This run uses the IHP SG13G2 PDK with a modified .lib file. The gates' delay, capacitance and power values were changed, so the results differ from those of the original IHP SG13G2. The other PDK files (.lef, .gds, wire RC) are unchanged.

--- src/rtl/pc_unit.sv ---
// Program-counter unit: holds the PC, selects the next PC from sequential, branch,
// jump or register targets, and maintains a circular return-address stack.
module pc_unit #(
  parameter int                WIDTH        = 32,
  parameter logic [WIDTH-1:0]  RESET_VECTOR = '0,
  parameter int                IMM_W        = 16,
  parameter int                JMP_BITS     = 26,
  parameter int                RAS_DEPTH    = 4
) (
  input  logic                           clk,
  input  logic                           reset,
  input  logic                           PCWre,
  input  logic [1:0]                     pc_src,
  input  logic [IMM_W-1:0]               branch_imm,
  input  logic [JMP_BITS-1:0]            jump_target,
  input  logic [WIDTH-1:0]               reg_target,
  input  logic                           call,
  input  logic                           ret,
  input  logic                           clr_flags,
  output logic [WIDTH-1:0]               pc,
  output logic [WIDTH-1:0]               pc_plus4,
  output logic [$clog2(RAS_DEPTH+1)-1:0] ras_count,
  output logic                           ras_empty,
  output logic                           ras_full,
  output logic                           ras_overflow,
  output logic                           ras_underflow
);

  localparam int CW = $clog2(RAS_DEPTH + 1);
  localparam int PW = $clog2(RAS_DEPTH);
  localparam logic [WIDTH-1:0] JMP_KEEP = ~((WIDTH'(1) << (JMP_BITS + 2)) - WIDTH'(1));

  logic [WIDTH-1:0]        r_pc;
  logic [PW-1:0]           r_top;
  logic [CW-1:0]           r_count;
  logic                    r_ovf;
  logic                    r_udf;
  logic [WIDTH-1:0]        r_ras [RAS_DEPTH];

  logic [WIDTH-1:0]        w_pc_plus4;
  logic signed [WIDTH-1:0] w_boff;
  logic [WIDTH-1:0]        w_src_pc;
  logic [WIDTH-1:0]        w_next_pc;
  logic                    w_empty;
  logic                    w_full;
  logic                    w_push;
  logic                    w_pop_req;
  logic                    w_pop;
  logic [PW-1:0]           w_wr_idx;

  assign w_pc_plus4 = r_pc + WIDTH'(4);
  assign w_boff     = {{(WIDTH-IMM_W-2){branch_imm[IMM_W-1]}}, branch_imm, 2'b00};
  assign w_empty    = (r_count == '0);
  assign w_full     = (r_count == CW'(RAS_DEPTH));
  assign w_push     = PCWre & call;
  assign w_pop_req  = PCWre & ret;
  assign w_pop      = w_pop_req & ~w_empty;
  // Simultaneous call+ret on a live stack replaces the top in place.
  assign w_wr_idx   = w_pop ? r_top : r_top + PW'(1);

  always_comb begin
    w_src_pc = w_pc_plus4;
    case (pc_src)
      2'b01:   w_src_pc = w_pc_plus4 + w_boff;
      2'b10:   w_src_pc = (w_pc_plus4 & JMP_KEEP) | (WIDTH'(jump_target) << 2);
      2'b11:   w_src_pc = reg_target & ~WIDTH'(3);
      default: w_src_pc = w_pc_plus4;
    endcase
  end

  assign w_next_pc = w_pop ? r_ras[r_top] : w_src_pc;

  always_ff @(posedge clk or negedge reset) begin
    if (!reset) begin
      r_pc    <= RESET_VECTOR;
      r_top   <= '0;
      r_count <= '0;
      r_ovf   <= 1'b0;
      r_udf   <= 1'b0;
    end else begin
      if (PCWre) r_pc <= w_next_pc;
      if (w_push && !w_pop) begin
        r_top <= r_top + PW'(1);
        if (!w_full) r_count <= r_count + CW'(1);
      end else if (w_pop && !w_push) begin
        r_top   <= r_top - PW'(1);
        r_count <= r_count - CW'(1);
      end
      // A new event wins over a clear on the same edge.
      r_ovf <= (w_push & w_full & ~w_pop) | (r_ovf & ~clr_flags);
      r_udf <= (w_pop_req & w_empty) | (r_udf & ~clr_flags);
    end
  end

  // Stack contents are data only and are never reset.
  always_ff @(posedge clk) begin
    if (w_push) r_ras[w_wr_idx] <= w_pc_plus4;
  end

  assign pc            = r_pc;
  assign pc_plus4      = w_pc_plus4;
  assign ras_count     = r_count;
  assign ras_empty     = w_empty;
  assign ras_full      = w_full;
  assign ras_overflow  = r_ovf;
  assign ras_underflow = r_udf;

endmodule

--- config.mk ---
export PLATFORM = ihp-sg13g2
export DESIGN_NAME = pc_unit
export DESIGN_NICKNAME = d
export VERILOG_FILES = /design/src/rtl/pc_unit.sv
export SDC_FILE = /design/constraint.sdc
export NUM_CORES = 1
export LEC_CHECK = 0
export ABC_AREA = 1
export BUFFER_PORTS_ARGS = -buffer_cell sg13g2_buf_2
export CAP_MARGIN = 20
export CELL_PAD_IN_SITES_DETAIL_PLACEMENT = 1
export CELL_PAD_IN_SITES_GLOBAL_PLACEMENT = 1
export CORE_MARGIN = 25
export CORE_UTILIZATION = 48
export DETAILED_ROUTE_END_ITERATION = 12
export GPL_TIMING_DRIVEN = 0
export HOLD_SLACK_MARGIN = 0.15
export LIB_FILES = /design/modified/sg13g2_stdcell_typ_1p20V_25C.lib
export PLACE_DENSITY = 0.94
export SETUP_SLACK_MARGIN = 0.02
export SLEW_MARGIN = 20
export SYNTH_ARGS = -nofsm -noshare
export SYNTH_HDL_FRONTEND = slang
export SYNTH_SLANG_ARGS = --single-unit
--- constraint.sdc ---
create_clock -name clk -period 8.5 [get_ports clk]
set_input_delay 1.7 -clock clk [delete_from_list [all_inputs] [get_ports clk]]
set_output_delay 1.7 -clock clk [all_outputs]
set_load 0.05 [all_outputs]
--- ihp-sg13g2_excerpts/config.mk ---
# Some lines of ihp-sg13g2/config.mk
# A value set with ?= is a default, which the design's own settings replace.
export DONT_USE_CELLS += \
sg13g2_lgcp_1 \
sg13g2_sighold \
sg13g2_slgcp_1 \
sg13g2_dfrbp_2
export IO_PLACER_V ?= Metal2
export IO_PLACER_H ?= Metal3
export MIN_ROUTING_LAYER    ?= Metal2
export MAX_ROUTING_LAYER    ?= Metal5
--- ihp-sg13g2_excerpts/tech.lef ---
# Some lines of ihp-sg13g2/lef/sg13g2_tech.lef
LAYER Metal1
  TYPE ROUTING ;
  DIRECTION HORIZONTAL ;
  PITCH 0.42 ;
  WIDTH 0.16 ;
END Metal1
LAYER Metal2
  TYPE ROUTING ;
  DIRECTION VERTICAL ;
  PITCH 0.48 ;
  WIDTH 0.20 ;
END Metal2
LAYER Metal3
  TYPE ROUTING ;
  DIRECTION HORIZONTAL ;
  PITCH 0.42 ;
  WIDTH 0.20 ;
END Metal3
LAYER Metal4
  TYPE ROUTING ;
  DIRECTION VERTICAL ;
  PITCH 0.48 ;
  WIDTH 0.20 ;
END Metal4
LAYER Metal5
  TYPE ROUTING ;
  DIRECTION HORIZONTAL ;
  PITCH 0.42 ;
  WIDTH 0.20 ;
END Metal5
# Some lines of ihp-sg13g2/lef/sg13g2_stdcell.lef
SITE CoreSite
  CLASS CORE ;
  SIZE 0.48 BY 3.78 ;
END CoreSite
--- ihp-sg13g2_excerpts/setRC.tcl ---
# Some lines of ihp-sg13g2/setRC.tcl
# Resistance in kohm and capacitance in pF, per um of wire. Final timing uses extracted values instead.
set_layer_rc -layer Metal2 -resistance 2.53519E-03 -capacitance 1.69121E-04
set_layer_rc -layer Metal3 -resistance 1.54329E-03 -capacitance 1.82832E-04
set_layer_rc -layer Metal4 -resistance 6.31424E-04 -capacitance 1.66454E-04
set_layer_rc -layer Metal5 -resistance 6.84051E-04 -capacitance 8.57431E-05
set_wire_rc -signal -resistance 2.07259E-03 -capacitance 1.73072E-04
set_wire_rc -clock -resistance 2.48603E-03 -capacitance 1.44812E-04
--- ihp-sg13g2_excerpts/modified/cells.lib ---
/* Modified .lib (not the original IHP SG13G2 values) */
/* Excerpt of the modified library that the flow read. Cells: for some kinds of gate, the type with
   the most instances after synthesis of run 1. Some cells of the worst setup path after synthesis
   of run 1 are included. Some of that path's arcs have their delay table, with only the index
   points near the path's slews and loads. Of an arc's conditions, only those that set its delay on
   the path are kept. Further tables are examples, with their first few index points only. Other
   cells, attributes and tables are omitted. */
/* /design/modified/sg13g2_stdcell_typ_1p20V_25C.lib (modified) */
library (sg13g2_stdcell_typ_1p20V_25C) {
  delay_model : table_lookup;
  capacitive_load_unit (1,pf);
  leakage_power_unit : "1pW";
  time_unit : "1ns";
  voltage_unit : "1V";
  nom_voltage : 1.2;
  power_lut_template (POWER_7x7ds1) {
    variable_1 : input_transition_time;
    variable_2 : total_output_net_capacitance;
  }
  lu_table_template (TIMING_DELAY_7x7ds1) {
    variable_1 : input_net_transition;
    variable_2 : total_output_net_capacitance;
  }
  power_lut_template (passive_POWER_7x1ds1) {
    variable_1 : input_transition_time;
  }
  cell (sg13g2_a21oi_1) {
    area : 9.072;
    cell_leakage_power : 208.348;
    pin (Y) {
      direction : "output";
      function : "!((A1*A2)+B1)";
      timing () {
        related_pin : "A1";
        timing_sense : negative_unate;
        timing_type : combinational;
        cell_rise (TIMING_DELAY_7x7ds1) {
          index_1 ("0.0186, 0.0966, 0.174");
          index_2 ("0.001, 0.0234");
          values ( \
            "0.0525394, 0.200147", \
            "0.0813655, 0.236501", \
            "0.097145, 0.267066" \
          );
        }
      }
    }
    pin (A1) {
      direction : "input";
      capacitance : 0.00295364;
    }
    pin (A2) {
      direction : "input";
      capacitance : 0.0029885;
    }
    pin (B1) {
      direction : "input";
      capacitance : 0.00282072;
    }
  }
  cell (sg13g2_and2_1) {
    area : 9.072;
    cell_leakage_power : 214.672;
    pin (X) {
      direction : "output";
      function : "(A*B)";
    }
    pin (A) {
      direction : "input";
      capacitance : 0.00292394;
    }
    pin (B) {
      direction : "input";
      capacitance : 0.00291654;
    }
  }
  cell (sg13g2_and3_2) {
    area : 12.7008;
    pin (X) {
      direction : "output";
      function : "(A*B*C)";
      timing () {
        related_pin : "A";
        timing_sense : positive_unate;
        timing_type : combinational;
        cell_rise (TIMING_DELAY_7x7ds1) {
          index_1 ("0.0186, 0.0966, 0.174");
          index_2 ("0.001, 0.0468, 0.078");
          values ( \
            "0.093009, 0.16653, 0.204522", \
            "0.121749, 0.195824, 0.23354", \
            "0.144544, 0.219916, 0.257744" \
          );
        }
      }
    }
    pin (A) {
      direction : "input";
      capacitance : 0.00293763;
    }
    pin (B) {
      direction : "input";
      capacitance : 0.00290255;
    }
    pin (C) {
      direction : "input";
      capacitance : 0.00290702;
    }
  }
  cell (sg13g2_buf_1) {
    area : 7.2576;
    cell_leakage_power : 216.221;
    pin (X) {
      direction : "output";
      function : "A";
    }
    pin (A) {
      direction : "input";
      capacitance : 0.00215022;
    }
  }
  cell (sg13g2_buf_4) {
    area : 14.5152;
    pin (X) {
      direction : "output";
      function : "A";
      timing () {
        related_pin : "A";
        timing_sense : positive_unate;
        timing_type : combinational;
        cell_rise (TIMING_DELAY_7x7ds1) {
          index_1 ("0.0186, 0.0966, 0.174");
          index_2 ("0.001, 0.0936");
          values ( \
            "0.0602333, 0.124501", \
            "0.0956777, 0.160951", \
            "0.120759, 0.188134" \
          );
        }
      }
    }
    pin (A) {
      direction : "input";
      capacitance : 0.00351704;
    }
  }
  cell (sg13g2_dfrbpq_1) {
    area : 48.9888;
    cell_leakage_power : 898.508;
    pin (Q) {
      direction : "output";
      function : "IQ";
      timing () {
        related_pin : "CLK";
        timing_sense : non_unate;
        timing_type : rising_edge;
        cell_rise (TIMING_DELAY_7x7ds1) {
          index_1 ("0.0186, 0.0966");
          index_2 ("0.039, 0.0648");
          values ( \
            "0.230439, 0.292966", \
            "0.263727, 0.325942" \
          );
        }
      }
    }
    pin (CLK) {
      direction : "input";
      capacitance : 0.00274198;
      internal_power () {
        rise_power (passive_POWER_7x1ds1) {
          index_1 ("0.0186, 0.0966, 0.174");
          values ( \
            "0.0164597, 0.0158841, 0.0159235" \
          );
        }
      }
    }
    pin (D) {
      direction : "input";
      capacitance : 0.00140542;
    }
    pin (RESET_B) {
      direction : "input";
      capacitance : 0.00503579;
    }
    ff (IQ,IQN) {
      clear : "RESET_B'";
      clocked_on : "CLK";
      next_state : "D";
    }
  }
  cell (sg13g2_inv_1) {
    area : 5.4432;
    cell_leakage_power : 81.2741;
    pin (Y) {
      direction : "output";
      function : "!(A)";
    }
    pin (A) {
      direction : "input";
      capacitance : 0.00346961;
    }
  }
  cell (sg13g2_inv_2) {
    area : 7.2576;
    pin (Y) {
      direction : "output";
      function : "!(A)";
      timing () {
        related_pin : "A";
        timing_sense : negative_unate;
        timing_type : combinational;
        cell_fall (TIMING_DELAY_7x7ds1) {
          index_1 ("0.174, 0.3294");
          index_2 ("0.001, 0.0468");
          values ( \
            "0.0339401, 0.11944", \
            "0.0426069, 0.159482" \
          );
        }
      }
    }
    pin (A) {
      direction : "input";
      capacitance : 0.0068666;
    }
  }
  cell (sg13g2_mux2_1) {
    area : 18.144;
    cell_leakage_power : 330.094;
    pin (X) {
      direction : "output";
      function : "(!S*A0)+(S*A1)";
      timing () {
        related_pin : "A0";
        timing_sense : positive_unate;
        timing_type : combinational;
        cell_rise (TIMING_DELAY_7x7ds1) {
          index_1 ("0.0186, 0.0966, 0.174");
          index_2 ("0.001, 0.0234");
          values ( \
            "0.0839835, 0.159055", \
            "0.121735, 0.19716", \
            "0.147425, 0.2238" \
          );
        }
      }
    }
    pin (A0) {
      direction : "input";
      capacitance : 0.00314202;
    }
    pin (A1) {
      direction : "input";
      capacitance : 0.00325961;
    }
    pin (S) {
      direction : "input";
      capacitance : 0.00570685;
    }
  }
  cell (sg13g2_nand2_1) {
    area : 7.2576;
    cell_leakage_power : 125.931;
    pin (Y) {
      direction : "output";
      function : "!(A*B)";
      internal_power () {
        related_pin : "B";
        rise_power (POWER_7x7ds1) {
          index_1 ("0.0186, 0.0966, 0.174");
          index_2 ("0.001, 0.0234");
          values ( \
            "0.00364448, 0.00392014", \
            "0.00335947, 0.0036658", \
            "0.00357683, 0.00355059" \
          );
        }
      }
    }
    pin (A) {
      direction : "input";
      capacitance : 0.00291479;
    }
    pin (B) {
      direction : "input";
      capacitance : 0.0030079;
    }
  }
  cell (sg13g2_nand2_2) {
    area : 10.8864;
    pin (Y) {
      direction : "output";
      function : "!(A*B)";
      timing () {
        related_pin : "A";
        timing_sense : negative_unate;
        timing_type : combinational;
        cell_fall (TIMING_DELAY_7x7ds1) {
          index_1 ("0.0186, 0.0966, 0.174");
          index_2 ("0.001, 0.0468");
          values ( \
            "0.0374746, 0.173457", \
            "0.0656967, 0.229345", \
            "0.0816202, 0.277888" \
          );
        }
      }
    }
    pin (A) {
      direction : "input";
      capacitance : 0.00564754;
    }
    pin (B) {
      direction : "input";
      capacitance : 0.00577026;
    }
  }
  cell (sg13g2_nor2_1) {
    area : 7.2576;
    cell_leakage_power : 133.507;
    pin (Y) {
      direction : "output";
      function : "!(A+B)";
    }
    pin (A) {
      direction : "input";
      capacitance : 0.00319271;
    }
    pin (B) {
      direction : "input";
      capacitance : 0.00306501;
    }
  }
  cell (sg13g2_nor3_2) {
    area : 16.3296;
    pin (Y) {
      direction : "output";
      function : "!(A+B+C)";
      timing () {
        related_pin : "C";
        timing_sense : negative_unate;
        timing_type : combinational;
        cell_rise (TIMING_DELAY_7x7ds1) {
          index_1 ("0.0186, 0.0966, 0.174, 0.3294");
          index_2 ("0.001, 0.0468, 0.078");
          values ( \
            "0.0587983, 0.321978, 0.496264", \
            "0.0882998, 0.359206, 0.534402", \
            "0.106415, 0.398079, 0.573203", \
            "0.131303, 0.473466, 0.653904" \
          );
        }
      }
    }
    pin (A) {
      direction : "input";
      capacitance : 0.00604767;
    }
    pin (B) {
      direction : "input";
      capacitance : 0.00603939;
    }
    pin (C) {
      direction : "input";
      capacitance : 0.00585044;
    }
  }
  cell (sg13g2_o21ai_1) {
    area : 9.072;
    cell_leakage_power : 191.226;
    pin (Y) {
      direction : "output";
      function : "!((A1+A2)*B1)";
      timing () {
        related_pin : "A1";
        timing_sense : negative_unate;
        timing_type : combinational;
        cell_rise (TIMING_DELAY_7x7ds1) {
          index_1 ("0.0186, 0.0966");
          index_2 ("0.001, 0.0234, 0.039");
          values ( \
            "0.0507995, 0.169957, 0.251548", \
            "0.0724647, 0.194584, 0.276391" \
          );
        }
      }
      internal_power () {
        related_pin : "B1";
        rise_power (POWER_7x7ds1) {
          index_1 ("0.0186, 0.0966");
          index_2 ("0.001, 0.0234");
          values ( \
            "0.00333145, 0.00434171", \
            "0.00302975, 0.00387741" \
          );
        }
      }
    }
    pin (A1) {
      direction : "input";
      capacitance : 0.0032704;
    }
    pin (A2) {
      direction : "input";
      capacitance : 0.00324038;
    }
    pin (B1) {
      direction : "input";
      capacitance : 0.00311334;
    }
  }
  cell (sg13g2_or2_1) {
    area : 9.072;
    cell_leakage_power : 251.62;
    pin (X) {
      direction : "output";
      function : "(A+B)";
      timing () {
        related_pin : "A";
        timing_sense : positive_unate;
        timing_type : combinational;
        cell_rise (TIMING_DELAY_7x7ds1) {
          index_1 ("0.0186, 0.0966");
          index_2 ("0.001, 0.0234, 0.039");
          values ( \
            "0.0817317, 0.177394, 0.240372", \
            "0.135619, 0.232041, 0.295095" \
          );
        }
      }
    }
    pin (A) {
      direction : "input";
      capacitance : 0.00328344;
    }
    pin (B) {
      direction : "input";
      capacitance : 0.00305517;
    }
  }
  cell (sg13g2_tiehi) {
    area : 7.2576;
    cell_leakage_power : 119.036;
    pin (L_HI) {
      direction : "output";
      function : "1";
    }
  }
  cell (sg13g2_xnor2_1) {
    area : 14.5152;
    cell_leakage_power : 274.621;
    pin (Y) {
      direction : "output";
      function : "!(A^B)";
    }
    pin (A) {
      direction : "input";
      capacitance : 0.00764563;
    }
    pin (B) {
      direction : "input";
      capacitance : 0.0069201;
    }
  }
  cell (sg13g2_xor2_1) {
    area : 14.5152;
    pin (X) {
      direction : "output";
      function : "(A^B)";
      timing () {
        related_pin : "B";
        timing_sense : positive_unate;
        timing_type : combinational;
        when : "!A";
        cell_rise (TIMING_DELAY_7x7ds1) {
          index_1 ("0.0186, 0.0966, 0.174");
          index_2 ("0.0648, 0.108");
          values ( \
            "0.440351, 0.688996", \
            "0.474968, 0.723575", \
            "0.496313, 0.745252" \
          );
        }
      }
    }
    pin (A) {
      direction : "input";
      capacitance : 0.00781357;
    }
    pin (B) {
      direction : "input";
      capacitance : 0.00698443;
    }
  }
}
Results with the modified .lib:
== The excerpt's cells in the synthesized netlist of run 1 ==
{| class="wikitable"
|+ Instances and area
! cell !! number !! total area (um2)
|-
| o21ai_1 || 408 || 3701.4
|-
| nand2_1 || 223 || 1618.4
|-
| dfrbpq_1 || 167 || 8181.1
|-
| inv_1 || 155 || 843.7
|-
| buf_1 || 72 || 522.5
|-
| nor2_1 || 72 || 522.5
|-
| xnor2_1 || 37 || 537.1
|-
| a21oi_1 || 35 || 317.5
|-
| and2_1 || 21 || 190.5
|-
| mux2_1 || 17 || 308.4
|-
| xor2_1 || 11 || 159.7
|-
| buf_4 || 6 || 87.1
|-
| inv_2 || 4 || 29.0
|-
| nor3_2 || 3 || 49.0
|-
| nand2_2 || 2 || 21.8
|-
| and3_2 || 1 || 12.7
|-
| or2_1 || 1 || 9.1
|-
| tiehi || 1 || 7.3
|-
| types not in the excerpt (18) || 96 || 1145.7
|-
| all cells || 1332 || 18264.6
|}

== Cell delays on the worst setup path before layout of run 1 ==
No wires, ideal clock.

* Path type: reg-to-output
* Launch clock arrival: 0.0000 ns

{| class="wikitable"
|+ Arcs
! cell !! pins !! edge in and out !! input transition (ns) !! fanout !! output load (pF) !! cell delay (ns)
|-
| dfrbpq_1 || CLK to Q || rise to rise || 0.0000 || 2 || 0.0583 || 0.2693
|-
| buf_8 || A to X || rise to rise || 0.2113 || 5 || 0.0192 || 0.1142
|-
| and4_1 || B to X || rise to rise || 0.0275 || 1 || 0.0037 || 0.1169
|-
| buf_4 || A to X || rise to rise || 0.0376 || 5 || 0.0194 || 0.0816
|-
| nand3_1 || A to Y || rise to fall || 0.0317 || 1 || 0.0034 || 0.0848
|-
| buf_4 || A to X || fall to fall || 0.1095 || 7 || 0.0240 || 0.1022
|-
| nor3_2 || C to Y || fall to rise || 0.0306 || 4 || 0.0158 || 0.1490
|-
| nand2_2 || A to Y || rise to fall || 0.1730 || 3 || 0.0160 || 0.1457
|-
| nor2_2 || B to Y || fall to rise || 0.1127 || 3 || 0.0128 || 0.1257
|-
| nand3_1 || A to Y || rise to fall || 0.1075 || 1 || 0.0024 || 0.1099
|-
| buf_2 || A to X || fall to fall || 0.0975 || 4 || 0.0184 || 0.1032
|-
| nor4_2 || D to Y || fall to rise || 0.0365 || 4 || 0.0124 || 0.1743
|-
| and4_2 || B to X || rise to rise || 0.2122 || 3 || 0.0130 || 0.2075
|-
| and3_2 || A to X || rise to rise || 0.0551 || 4 || 0.0124 || 0.1248
|-
| and3_1 || A to X || rise to rise || 0.0467 || 1 || 0.0037 || 0.0916
|-
| buf_4 || A to X || rise to rise || 0.0325 || 4 || 0.0158 || 0.0768
|-
| nand2_2 || A to Y || rise to fall || 0.0287 || 8 || 0.0270 || 0.1204
|-
| nor3_2 || C to Y || fall to rise || 0.1524 || 4 || 0.0205 || 0.2231
|-
| inv_2 || A to Y || rise to fall || 0.2239 || 2 || 0.0087 || 0.0528
|-
| nor3_2 || C to Y || fall to rise || 0.0397 || 3 || 0.0132 || 0.1372
|-
| and2_1 || A to X || rise to rise || 0.1524 || 2 || 0.0100 || 0.1180
|-
| xor2_1 || B to X || rise to rise || 0.0481 || 9 || 0.0799 || 0.5402
|}

* Data arrival time: 3.2693 ns
* Required time: 6.8000 ns
* Setup slack: 3.5307 ns

Results with the modified .lib:
==> key figures, run 1 <==
Global routing
  – GRT Resource Usage Total: 14.2%
  – Vias in the first global route: ~12000
  – Largest net degree at the start of global routing: 17
  – GR Overflow Total: 0
  – Antenna violations before repair: 0
  – First-pass GRT wire length: 96800 um

Cells and area
  – P&R area growth vs syn: 24.2%
  – Antenna Cells: 0
  – Nets@finish: about 1800
  – Ratio of cells with drive above 1 in the final layout: approximately 13%
  – Post-route cell area: about 23000 um^2

Detailed routing
  – DRT Wirelength: between 60000 and 70000 um
  – Vias per std cell: 6.81
  – Antenna Nets Post-Route: 0
  – 1st-pass router iterations: 5
  – Metal2 wire length: about 34000 um
  – Metal4 wire length: just over 7000 um
  – DRT iter0 DRCs: roughly 1300
  – # DRC: 0
  – Routed Metal3 length: about 25000 um
  – Vias: about 12000
  – Wirelength per Cell: 38.1 um

Clocking
  – Post-CTS Setup Inserts: 0
  – Worst skew pair latency: approximately 0.31 ns
  – Post-CTS Resized: 0
  – Root Driver: buf_8
  – Clk sinks: roughly 170
  – Longest Clk Path Bufs: 3
  – CTS tree: built
  – Total CTS buffers: 49
  – Worst-path clk slew: about 0.020 ns
  – CTS Hold Bufs: 0
  – CTS HTree Levels: 5

Timing
  – Worst Skew: 0.00771 ns
  – Least-Margin Pin Slew: around 0.55 ns
  – WHS: approximately 0.25 ns
  – Final Setup Violations: 0
  – Max transition margin: slightly below 80%
  – RSZ-0062 raised after global routing: false
  – Max Clock Freq: ~170 MHz
  – Period minus WS final: approximately 6.0 ns
  – Final WS setup: about 2.5 ns
  – Hold Vio Cnt, Final: 0
  – Max-fanout violation count: 1
  – Final period utilization: between 70 and 80%
  – Setup TNS: 0 ns
  – Final Max Tran Viols: 0

Worst setup path
  – Critical Path End Type: output port
  – Worst Setup Start Kind: flip-flop
  – Critical path peak fanout: 8
  – Crit path cell chain: and4_1 -> buf_4 -> nand3_1 -> buf_4 -> nor3_2 -> nand2_2 -> nor2_2 -> nand3_1 -> buf_2 -> nor4_2 -> and4_2 -> and3_2 -> and3_1 -> buf_4 -> nand2_2 -> nor3_2 -> inv_2 -> nor3_2 -> and2_1 -> nand2_1 -> xor2_1 -> inv_1 -> buf_2
  – Crit-path slowest cell: xor2_1
  – Critical path type: reg2out
  – Worst path arrival time: 4.28 ns
  – Req. time, crit path: ~7 ns
  – Critical Path Max Stage Delay: around 0.33 ns

Die
  – Row count: 51
  – I/O pin cnt: ~150
  – Die Y: about 250 um
  – Initial Util: roughly 49%
  – Horiz. Die Dim: between 200 and 250 um
  – Num tapcells: 0
  – Die area: around 60000 um^2
  – Core Box Area: ~37000 um^2

Outcome
  – Failing checks: fanout limit
  – Outcome: finished, violations left

Synthesis
  – Cell Area, Synth: between 15000 and 20000 um^2
  – Post-synth top area share: 44.8%
  – Most frequent cells after synthesis: 408 x o21ai_1, 223 x nand2_1, 167 x dfrbpq_1
  – Ys Warns: 1
  – Count leader, synth: o21ai_1
  – Cells after Synth: approximately 1300
  – Post-synthesis cell type count: 36
  – Yosys reg bits: 167
  – Yosys top cell by area: dfrbpq_1
  – Avg Cell Area, Syn: 13.7 um^2
  – Top_reg_cell synth: dfrbpq_1
  – Synth area leaders: dfrbpq_1 45%, o21ai_1 20%, nand2_1 8.9%
  – Sequential fraction of the synthesis area: approximately 45%

Power and ir drop
  – Peak supply drop: roughly 3.6 mV
  – Pwr/cell area: roughly 240 nW/um^2
  – Total power: 5.48 mW
  – LEAKAGE: 1630 nW

Hold path
  – Hold Crit Class: reg2reg

Place
  – DP HPWL: approximately 48000 um
  – Pre-CTS setup slack: just under 3 ns
  – Placed cell area: between 20000 and 25000 um^2
  – Port Buf Inserts: between 100 and 150
  – GPL Wtd Cong: slightly above 0.5

Job
  – Max-capacitance violation count: 0
## area by class of cell
cell class                      count  area (um^2)
Inverter                          159          873
Multi-Input combinational cell    919         8440
Sequential cell                   167         8180
Fill cell                        2698        14800
Timing Repair Buffer              230         1940
Clock buffer                       56         1570
Tie cell                          128          929
Buffer                             86          760
## power breakdown
part           internal (mW)  switching [mW]  total [mW]
clock                   1.03           0.280        1.31
sequential              2.26           0.157        2.42
combinational          0.725            1.03        1.76
## state kept, by name, indices dropped and copies added, names as in the netlist
name,count
pc,32
r_ras,128
r_top,2
ras_count,3
ras_overflow,1
ras_underflow,1
## final timing paths
| check | start | slack, ns | depth (start not counted) | endpoint |
|---|---|---|---|---|
| min | r_ras[0][1] | 0.25 | 2 | r_ras[0][1] |
| min in group asynchronous | reset | 1.77 | 2 | pc[26] |
| max reg2reg | pc[5] | 4.08 | 27 | pc[31] |
| min reg2reg | r_ras[0][1] | 0.25 | 2 | r_ras[0][1] |
| max | pc[5] | 2.52 | 23 | pc_plus4[31] |
| max in group asynchronous | reset | 6.14 | 4 | pc[17] |
## cells in the final DEF, fill, tap and decap left out, drive strengths merged
| cell type | Yosys | final |
|---|---|---|
| o21ai | 408 | 408 |
| buf | 85 | 371 |
| nand2 | 225 | 225 |
| dfrbpq | 167 | 167 |
| inv | 159 | 159 |
| tiehi | 1 | 128 |
| nor2 | 73 | 73 |
| xnor2 | 37 | 37 |
| a21oi | 35 | 35 |
| a22oi | 26 | 26 |
| and2 | 21 | 21 |
| mux2 | 20 | 20 |
| nand2b | 13 | 13 |
| xor2 | 11 | 11 |
| and3 | 10 | 10 |
| nor3 | 10 | 10 |
| nand3 | 6 | 6 |
| a221oi | 5 | 5 |
| nand4 | 5 | 5 |
| nor2b | 4 | 4 |
| a21o | 4 | 4 |
| and4 | 3 | 3 |
| nor4 | 2 | 2 |
| dlygate4sd2 | 1 | 1 |
| or2 | 1 | 1 |
## worst max-delay path: cells and delay by family, from the launching register on
kind                      cells  cell delay (ns)
xor gates and xnor gates      1             0.33
buffers and inverters         7             0.74
DFF                           1             0.21
and+or+nand+nor              15             2.70
## cell families (layout without fill, tap and decap cells)
| family | count (synthesis) | count (layout) | share of synthesized area [%] |
|---|---|---|---|
| compound gates | 478 | 478 | 24.2 |
| flops | 167 | 167 | 44.8 |
| mux | 20 | 20 | 2.02 |
| buf+inv | 245 | 531 | 8.94 |
| xor+xnor | 48 | 48 | 3.81 |
| simple gates | 373 | 373 | 16.2 |
| other cells | 1 | 128 | 0.0397 |
## stage by stage
stage	cells	utilization, %
after global placement	1608	54.8
after CTS	1745	60.6
after floorplan	1459	-
after detailed placement	1689	56.4
after global routing	1745	60.6
final	1745	60.6
## routing by layer
metal	global-route usage (%)	up-vias	share of wire [%]
Metal1	-	5247	-
Metal4	2.29	19	11
Metal2	37.3	5814	51
Metal5	0	-	0.25
Metal3	19.5	796	38
Power figures use the tool's default switching activity.
==> run 2, diff against run 1 <==
Settings changed: CORE_UTILIZATION 48 to 41, PLACE_DENSITY 0.94 to 0.86.
Clock period 8.5 ns to 4.85 ns, I/O delays scaled along.
Results with the modified .lib:
==> run 2 against run 1 <==
  * The run still ends with fanout limit unresolved
  * Worst hold slack improved by 0.0011 ns
  * Non-clock buffer count is 15 higher
  * First-iteration DRC count is 36% lower
  * Sequential share of layout area is 0.17 points lower
  * Via count decreased by 8.4%
  * Final cell count grew 0.86%
  * Global-route usage fell by 3.2 points
  * Critical path depth rose by 1
  * Critical path type unchanged
  * Largest cell class unchanged
  * Largest power group unchanged
==> key figures, run 2 (same netlist as run 1, synthesis figures left out) <==
Timing
  – Final Setup Violations: 0 (unchanged)
  – Worst Skew: 0.00888 ns (+0.00117 ns)
  – RSZ-0062 raised after global routing: false
  – Final period utilization: ~93%
  – Period minus WS final: about 4.5 ns
  – Max Clock Freq: 221 MHz
  – Max transition margin: 81.3% (+3.4 points)
  – Hold Vio Cnt, Final: 0 (unchanged)
  – Max-fanout violation count: 1 (unchanged)
  – Least-Margin Pin Slew: 0.468 ns (-0.0855 ns)
  – WHS: 0.254 ns (+0.00112 ns)
  – Setup TNS: 0 ns (unchanged)
  – Final Max Tran Viols: 0 (unchanged)

Hold path
  – Hold depth: 2 (unchanged)
  – Hold Crit Class: reg2reg

Worst setup path
  – Req. time, crit path: 3.88 ns (-2.92 ns)
  – Critical Path End Type: output port
  – Worst Setup Start Kind: flip-flop
  – Critical path type: reg2out
  – Critical path peak fanout: 7 (-1)
  – Worst path arrival time: 3.56 ns (-0.72 ns)
  – Reg2reg path depth: 29 (+7.4%)

Place
  – GPL Wtd Cong: 0.515 (+2.3%)
  – Placed Cells: 1689 (unchanged)
  – Port Buf Inserts: 149 (unchanged)
  – Placed cell area: 21100 um^2 (unchanged)
  – DP HPWL: 46300 um (-2.7%)

Clocking
  – Clk sinks: 167 (unchanged)
  – Total CTS buffers: 49 (unchanged)
  – CTS tree: built
  – Longest Clk Path Bufs: 3 (unchanged)
  – Post-CTS Resized: 0 (unchanged)
  – Worst skew pair latency: 0.31 ns (about the same)
  – CTS HTree Levels: 5 (unchanged)
  – Root Driver: buf_8
  – Worst-path clk slew: 0.02 ns (about the same)

Global routing
  – First-pass GRT wire length: 85100 um (-12%)
  – GRT Resource Usage Total: 11.0% (-3.2 points)
  – GR Overflow Total: 0 (unchanged)
  – Vias in the first global route: 11000 (-5.5%)
  – Antenna violations before repair: 0 (unchanged)
  – Largest net degree at the start of global routing: 17 (unchanged)

Detailed routing
  – Top layer in use: Metal5
  – 1st-pass router iterations: 4 (-1)
  – # DRC: 0 (unchanged)
  – Metal4 wire length: 3070 um (-57%)
  – DRT iter0 DRCs: 802 (-36%)
  – Wirelength per Cell: 32.9 um (-14%)
  – Routed Metal3 length: 24200 um (-4.7%)
  – Vias: 10900 (-8.4%)
  – Antenna Nets Post-Route: 0 (unchanged)
  – Vias per std cell: 6.18 (-9.2%)
  – Metal2 wire length: 30600 um (-9.2%)
  – DRT Wirelength: 57900 um (-13%)

Cells and area
  – P&R area growth vs syn: 24.9%
  – Final Util: 52.2% (-8.4 points)
  – Non-Filler Instances: 1760 (+0.86%)
  – Antenna Cells: 0 (unchanged)
  – Commonest non-fill, non-tap cell in the layout: o21ai_1
  – Largest reg by FF count: r_ras
  – Largest register FFs: 128 (unchanged)
  – Post-route cell area: 22800 um^2 (+0.49%)
  – Nets@finish: 1837 (+0.82%)
  – Filler cells: 3252 (+21%)
  – Ratio of cells with drive above 1 in the final layout: 13.4% (-0.057 points)
  – Most frequent cells in the layout: 408 x o21ai_1, 223 x nand2_1, 167 x buf_1, 167 x dfrbpq_1, 159 x buf_2

Die
  – Initial Util: 41.8% (-6.9 points)
  – I/O pin cnt: 153 (unchanged)
  – Row count: 55 (+7.8%)
  – Die area: 68200 um^2 (+13%)
  – Core Box Area: 43700 um^2 (+17%)
  – Horiz. Die Dim: 261 um (+6.5%)
  – Num tapcells: 0 (unchanged)
  – Die Y: 261 um (+6.5%)

Power and ir drop
  – Peak supply drop: 17.2 mV (+380%)
  – Pwr/cell area: 412 nW/um^2 (+71%)
  – LEAKAGE: 2430 nW (+49%)

Outcome
  – Outcome: finished, violations left
  – Failing checks: fanout limit

Job
  – Max-capacitance violation count: 0 (unchanged)
run 2: cell types whose count changed in the layout (fill, tap and decap cells not counted):
| cell | change |
|---|---|
| buf_1 | +14 |
| buf_2 | +1 |
run 2: cell type report:
type	count	area [um^2]	share of cell area [%]
buffer	86	760	3.33
clock buffer	56	1570	6.87
inverter	159	873	3.83
multi-input combinational	919	8440	37.0
sequential	167	8180	35.9
tie	128	929	4.07
timing repair buffer	245	2050	8.99
run 2: layer usage:
metal	track usage, %	vias to the layer above
Metal3	16.7	379
Metal4	0.334	2
Metal1	-	5282
Metal5	0	-
Metal2	28.3	5214
run 2: what timing repair did:
action / 4_1_cts / 5_1_grt
hold buffers: 0 / 0
endpoints found under the setup margin: 1 / 3
cloned: 0 / 0
pin swaps: 1 / 5
setup buffers: 2 / 13
hold endpoints to repair: 0 / 0
run 2: worst paths after layout:
check | to | slack (ns) | start
max reg2reg | pc[31] | 0.81 | pc[5]
max | pc_plus4[31] | 0.32 | pc[5]
min reg2reg | r_ras[0][1] | 0.25 | r_ras[0][1]
min in group asynchronous | pc[25] | 0.98 | reset
min | r_ras[0][1] | 0.25 | r_ras[0][1]
max in group asynchronous | pc[17] | 3.27 | reset
run 2: worst max-delay path, cell delays in order, from the launching register on:
cell	delay, ns
dfrbpq_1	0.21
and4_1	0.15
buf_4	0.09
nand3_1	0.10
buf_4	0.11
nor3_2	0.17
nand2_2	0.15
nor2_2	0.13
nand3_1	0.13
buf_2	0.11
nor4_2	0.14
buf_2	0.11
and4_2	0.18
and3_2	0.14
and3_1	0.09
buf_4	0.08
nand2_2	0.15
nor3_2	0.18
inv_2	0.05
nor3_2	0.16
and2_1	0.16
nand2_1	0.12
xor2_1	0.13
inv_1	0.05
buf_2	0.13
run 2: per-stage QoR:
stage | power (mW) | setup slack, ns
2_1_floorplan | 6.13 | 0.611
3_3_place_gp | 6.85 | 0.234
3_5_place_dp | 7.08 | 0.127
4_1_cts | 9.37 | 0.0652
5_1_grt | 9.72 | 0.00185
6_report | 9.40 | 0.325
run 2: where the power goes:
group | internal, mW | switching [mW] | total [mW]
Combinational | 1.27 | 1.65 | 2.92
Clock | 1.80 | 0.476 | 2.28
Sequential | 3.96 | 0.238 | 4.20
==> run 3, diff against run 2 <==
--- a/config.mk
+++ b/config.mk
@@ -17,4 +17,5 @@
 export HOLD_SLACK_MARGIN = 0.15
 export LIB_FILES = /design/modified/sg13g2_stdcell_typ_1p20V_25C.lib
+export MAX_ROUTING_LAYER = Metal4
 export PLACE_DENSITY = 0.86
 export SETUP_SLACK_MARGIN = 0.02
==> constraint.sdc (replaced) <==
create_clock -name clk -period 4.85 [get_ports clk]
set_input_delay 0.97 -clock clk [delete_from_list [all_inputs] [get_ports clk]]
set_output_delay 0.97 -clock clk [all_outputs]
set_load 0.1 [all_outputs]
Results with the modified .lib:
==> run 3 against run 2 <==
  * The flow still finishes with violations (fanout limit)
  * Sequential power about the same
  * Core utilization about the same
  * Worst setup slack got worse by 0.039 ns
  * Highest routed layer is now Metal4
  * Clock power about the same
  * Wire length about the same
  * Non-clock buffer count decreased by 1
  * Critical path depth unchanged
  * Maximum frequency decreased by 0.85%
==> key figures, run 3 (same netlist as run 1, synthesis figures left out) <==
Clocking
  – Root Driver: buf_8
  – CTS tree: built
  – Total CTS buffers: 49 (unchanged)
  – CTS HTree Levels: 5 (unchanged)
  – Longest Clk Path Bufs: 3 (unchanged)
  – CTS Hold Bufs: 0 (unchanged)
  – Worst skew pair latency: 0.31 ns (about the same)
  – Clk sinks: 167 (unchanged)
  – Worst-path clk slew: 0.02 ns (about the same)

Power and ir drop
  – Combinational share of power: 33.7% (+2.6 points)
  – Peak supply drop: 17.2 mV (about the same)
  – Int Power: 7.03 mW (about the same)
  – Flop pwr share: 43.0% (-1.7 points)
  – LEAKAGE: 2430 nW (about the same)
  – Clock Power Share: 23.3% (-0.9 points)
  – Pwr/cell area: 428 nW/um^2 (+3.8%)
  – Total power: 9.75 mW (+3.8%)
  – Switching Power: 2.72 mW (+15%)
  – Sw frac: 27.9% (+2.7 points)

Worst setup path
  – Most used cell, CP: buf_4
  – Crit-path slowest cell: dfrbpq_1
  – Critical path peak fanout: 7 (unchanged)
  – Flop2flop setup slack: 0.75 ns (-0.06 ns)
  – Worst path arrival time: 3.59 ns (+0.03 ns)
  – CP bufs+invs: 8 (unchanged)
  – Worst Setup Start Kind: flip-flop
  – Critical Path End Type: output port
  – Worst R2R End: pc[31]
  – End of the critical path: pc_plus4[31]
  – Reg2reg path depth: 29 (unchanged)
  – Req. time, crit path: 3.88 ns (about the same)
  – Crit path cell chain: and4_1 -> buf_4 -> nand3_1 -> buf_4 -> nor3_2 -> nand2_2 -> nor2_2 -> nand3_1 -> buf_2 -> nor4_2 -> buf_2 -> and4_2 -> and3_2 -> and3_1 -> buf_4 -> nand2_2 -> nor3_2 -> inv_2 -> nor3_2 -> and2_1 -> nand2_1 -> xor2_1 -> inv_1 -> buf_4
  – Critical path type: reg2out
  – RR Startpoint: pc[5]
  – Cell family with most CP delay: simple AND/OR/NAND/NOR gates
  – Critical Path Stages: 24 (unchanged)
  – CP Launch Point: pc[5]
  – Critical Path Max Stage Delay: 0.21 ns (about the same)

Die
  – Die Y: 261 um (unchanged)
  – Core Box Area: 43700 um^2 (unchanged)
  – I/O pin cnt: 153 (unchanged)
  – Initial Util: 41.8% (unchanged)
  – Row count: 55 (unchanged)
  – Die area: 68200 um^2 (unchanged)
  – Horiz. Die Dim: 261 um (unchanged)
  – Num tapcells: 0 (unchanged)

Global routing
  – GRT Resource Usage Total: 15.2% (+4.2 points)
  – Largest net degree at the start of global routing: 17 (unchanged)
  – Vias in the first global route: 11100 (+1.0%)
  – First-pass GRT wire length: 85300 um (+0.26%)
  – GR Overflow Total: 0 (unchanged)
  – Antenna violations before repair: 0 (unchanged)

Outcome
  – Outcome: finished, violations left
  – Failing checks: fanout limit

Detailed routing
  – Antenna Nets Post-Route: 0 (unchanged)
  – DRT Wirelength: 58000 um (about the same)
  – Vias: 10900 (+0.10%)
  – DRT iter0 DRCs: 878 (+9.5%)
  – 1st-pass router iterations: 5 (+1)
  – # DRC: 0 (unchanged)
  – Wirelength per Cell: 32.9 um (about the same)
  – Vias per std cell: 6.19 (+0.16%)

Cells and area
  – P&R area growth vs syn: 24.8% (about the same)
  – Most frequent cells in the layout: 408 x o21ai_1, 223 x nand2_1, 167 x dfrbpq_1, 166 x buf_1, 158 x buf_2
  – Largest register FFs: 128 (unchanged)
  – Nets@finish: 1836 (-0.054%)
  – Ratio of cells with drive above 1 in the final layout: 13.4% (about the same)
  – Commonest non-fill, non-tap cell in the layout: o21ai_1
  – Post-route cell area: 22800 um^2 (about the same)
  – Antenna Cells: 0 (unchanged)
  – Largest reg by FF count: r_ras

Hold path
  – Hold Crit Class: reg2reg
  – Hold depth: 2 (unchanged)

Place
  – GPL Wtd Cong: 0.639 (+24%)
  – DP HPWL: 46300 um (unchanged)
  – Port Buf Inserts: 149 (unchanged)
  – Placed cell area: 21100 um^2 (unchanged)

Timing
  – Least-Margin Pin Slew: 0.459 ns (-0.00891 ns)
  – Final Setup Violations: 0 (unchanged)
  – Worst Skew: 0.0148 ns (+0.00594 ns)
  – Hold Vio Cnt, Final: 0 (unchanged)
  – Max transition margin: 81.7% (+0.36 points)
  – Final Max Tran Viols: 0 (unchanged)
  – Final period utilization: 94.1% (+0.80 points)
  – Max Clock Freq: 219 MHz (-0.85%)
  – Max-fanout violation count: 1 (unchanged)
  – Period minus WS final: 4.56 ns (+0.0389 ns)

Job
  – Max-capacitance violation count: 0 (unchanged)
==> run 3: cell types whose count changed in the layout (fill, tap and decap cells not counted), sizes merged <==
cell | previous run | this run
buf | 386 | 385
==> run 3: metal layers <==
layer	GRT usage [%]	vias to the layer above	part of all wire (%)	wire length, um
Metal3	16.6	337	42	24400
Metal1	-	5280	-	-
Metal2	28.3	5271	53	30900
Metal4	0.372	0	4.6	2670
Metal5	-	-	0	0
==> run 3: power by group through the flow <==
| stage | clock network, mW | registers [mW] | logic [mW] |
|---|---|---|---|
| floorplan | 0 | 4.48 | 2.01 |
| CTS | 2.27 | 4.19 | 3.26 |
| detailed placement | 0 | 4.21 | 3.22 |
| global route | 2.33 | 4.23 | 3.51 |
| global placement | 0 | 4.18 | 3.01 |
| finish | 2.27 | 4.20 | 3.28 |
==> run 3: stage by stage <==
stage	util, %	instances	hold WS (ns)	setup WS, ns	setup TNS [ns]
after detailed placement	48.3	1689	0.246	0.0783	0
after global routing	52.2	1759	0.262	-0.0390	-0.0390
after CTS	52.0	1749	0.255	0.0919	0
final	52.2	1759	0.255	0.286	0
after floorplan	-	1459	0.233	0.119	0
after global placement	47.0	1608	0.241	0.185	0
==> run 3: worst min-delay path: cells and delay by family, from the launching register on <==
family                 cells  cell delay [ns]
DFF                        1             0.14
AOI/OAI and AO/OA          1             0.05
buffers and inverters      1             0.04
==> run 3: worst min path at each step <==
stage / from / endpoint / slack (ns)
after floorplan: r_ras[0][0] / r_ras[0][0] / 0.23
after global placement: r_ras[3][1] / r_ras[3][1] / 0.24
after detailed placement: r_ras[0][0] / r_ras[0][0] / 0.25
after CTS: r_ras[0][1] / r_ras[0][1] / 0.25
after global routing: r_ras[0][1] / r_ras[0][1] / 0.26
final: r_ras[0][1] / r_ras[0][1] / 0.25
==> run 3: cell type report <==
| class | count | area [um^2] |
|---|---|---|
| repair buffers | 244 | 2050 |
| multi-input cells | 919 | 8440 |
| clock buffers | 56 | 1570 |
| tie cells | 128 | 929 |
| plain buffers | 86 | 760 |
| inverters | 159 | 873 |
| flip-flops and latches | 167 | 8180 |
| fillers | 3253 | 20900 |
==> run 3: what timing repair did <==
action                                  in CTS  in global routing
gates resized for setup                      0                  1
endpoints found under the setup margin       1                  3
pin swaps                                    2                  4
setup buffers                                4                 10
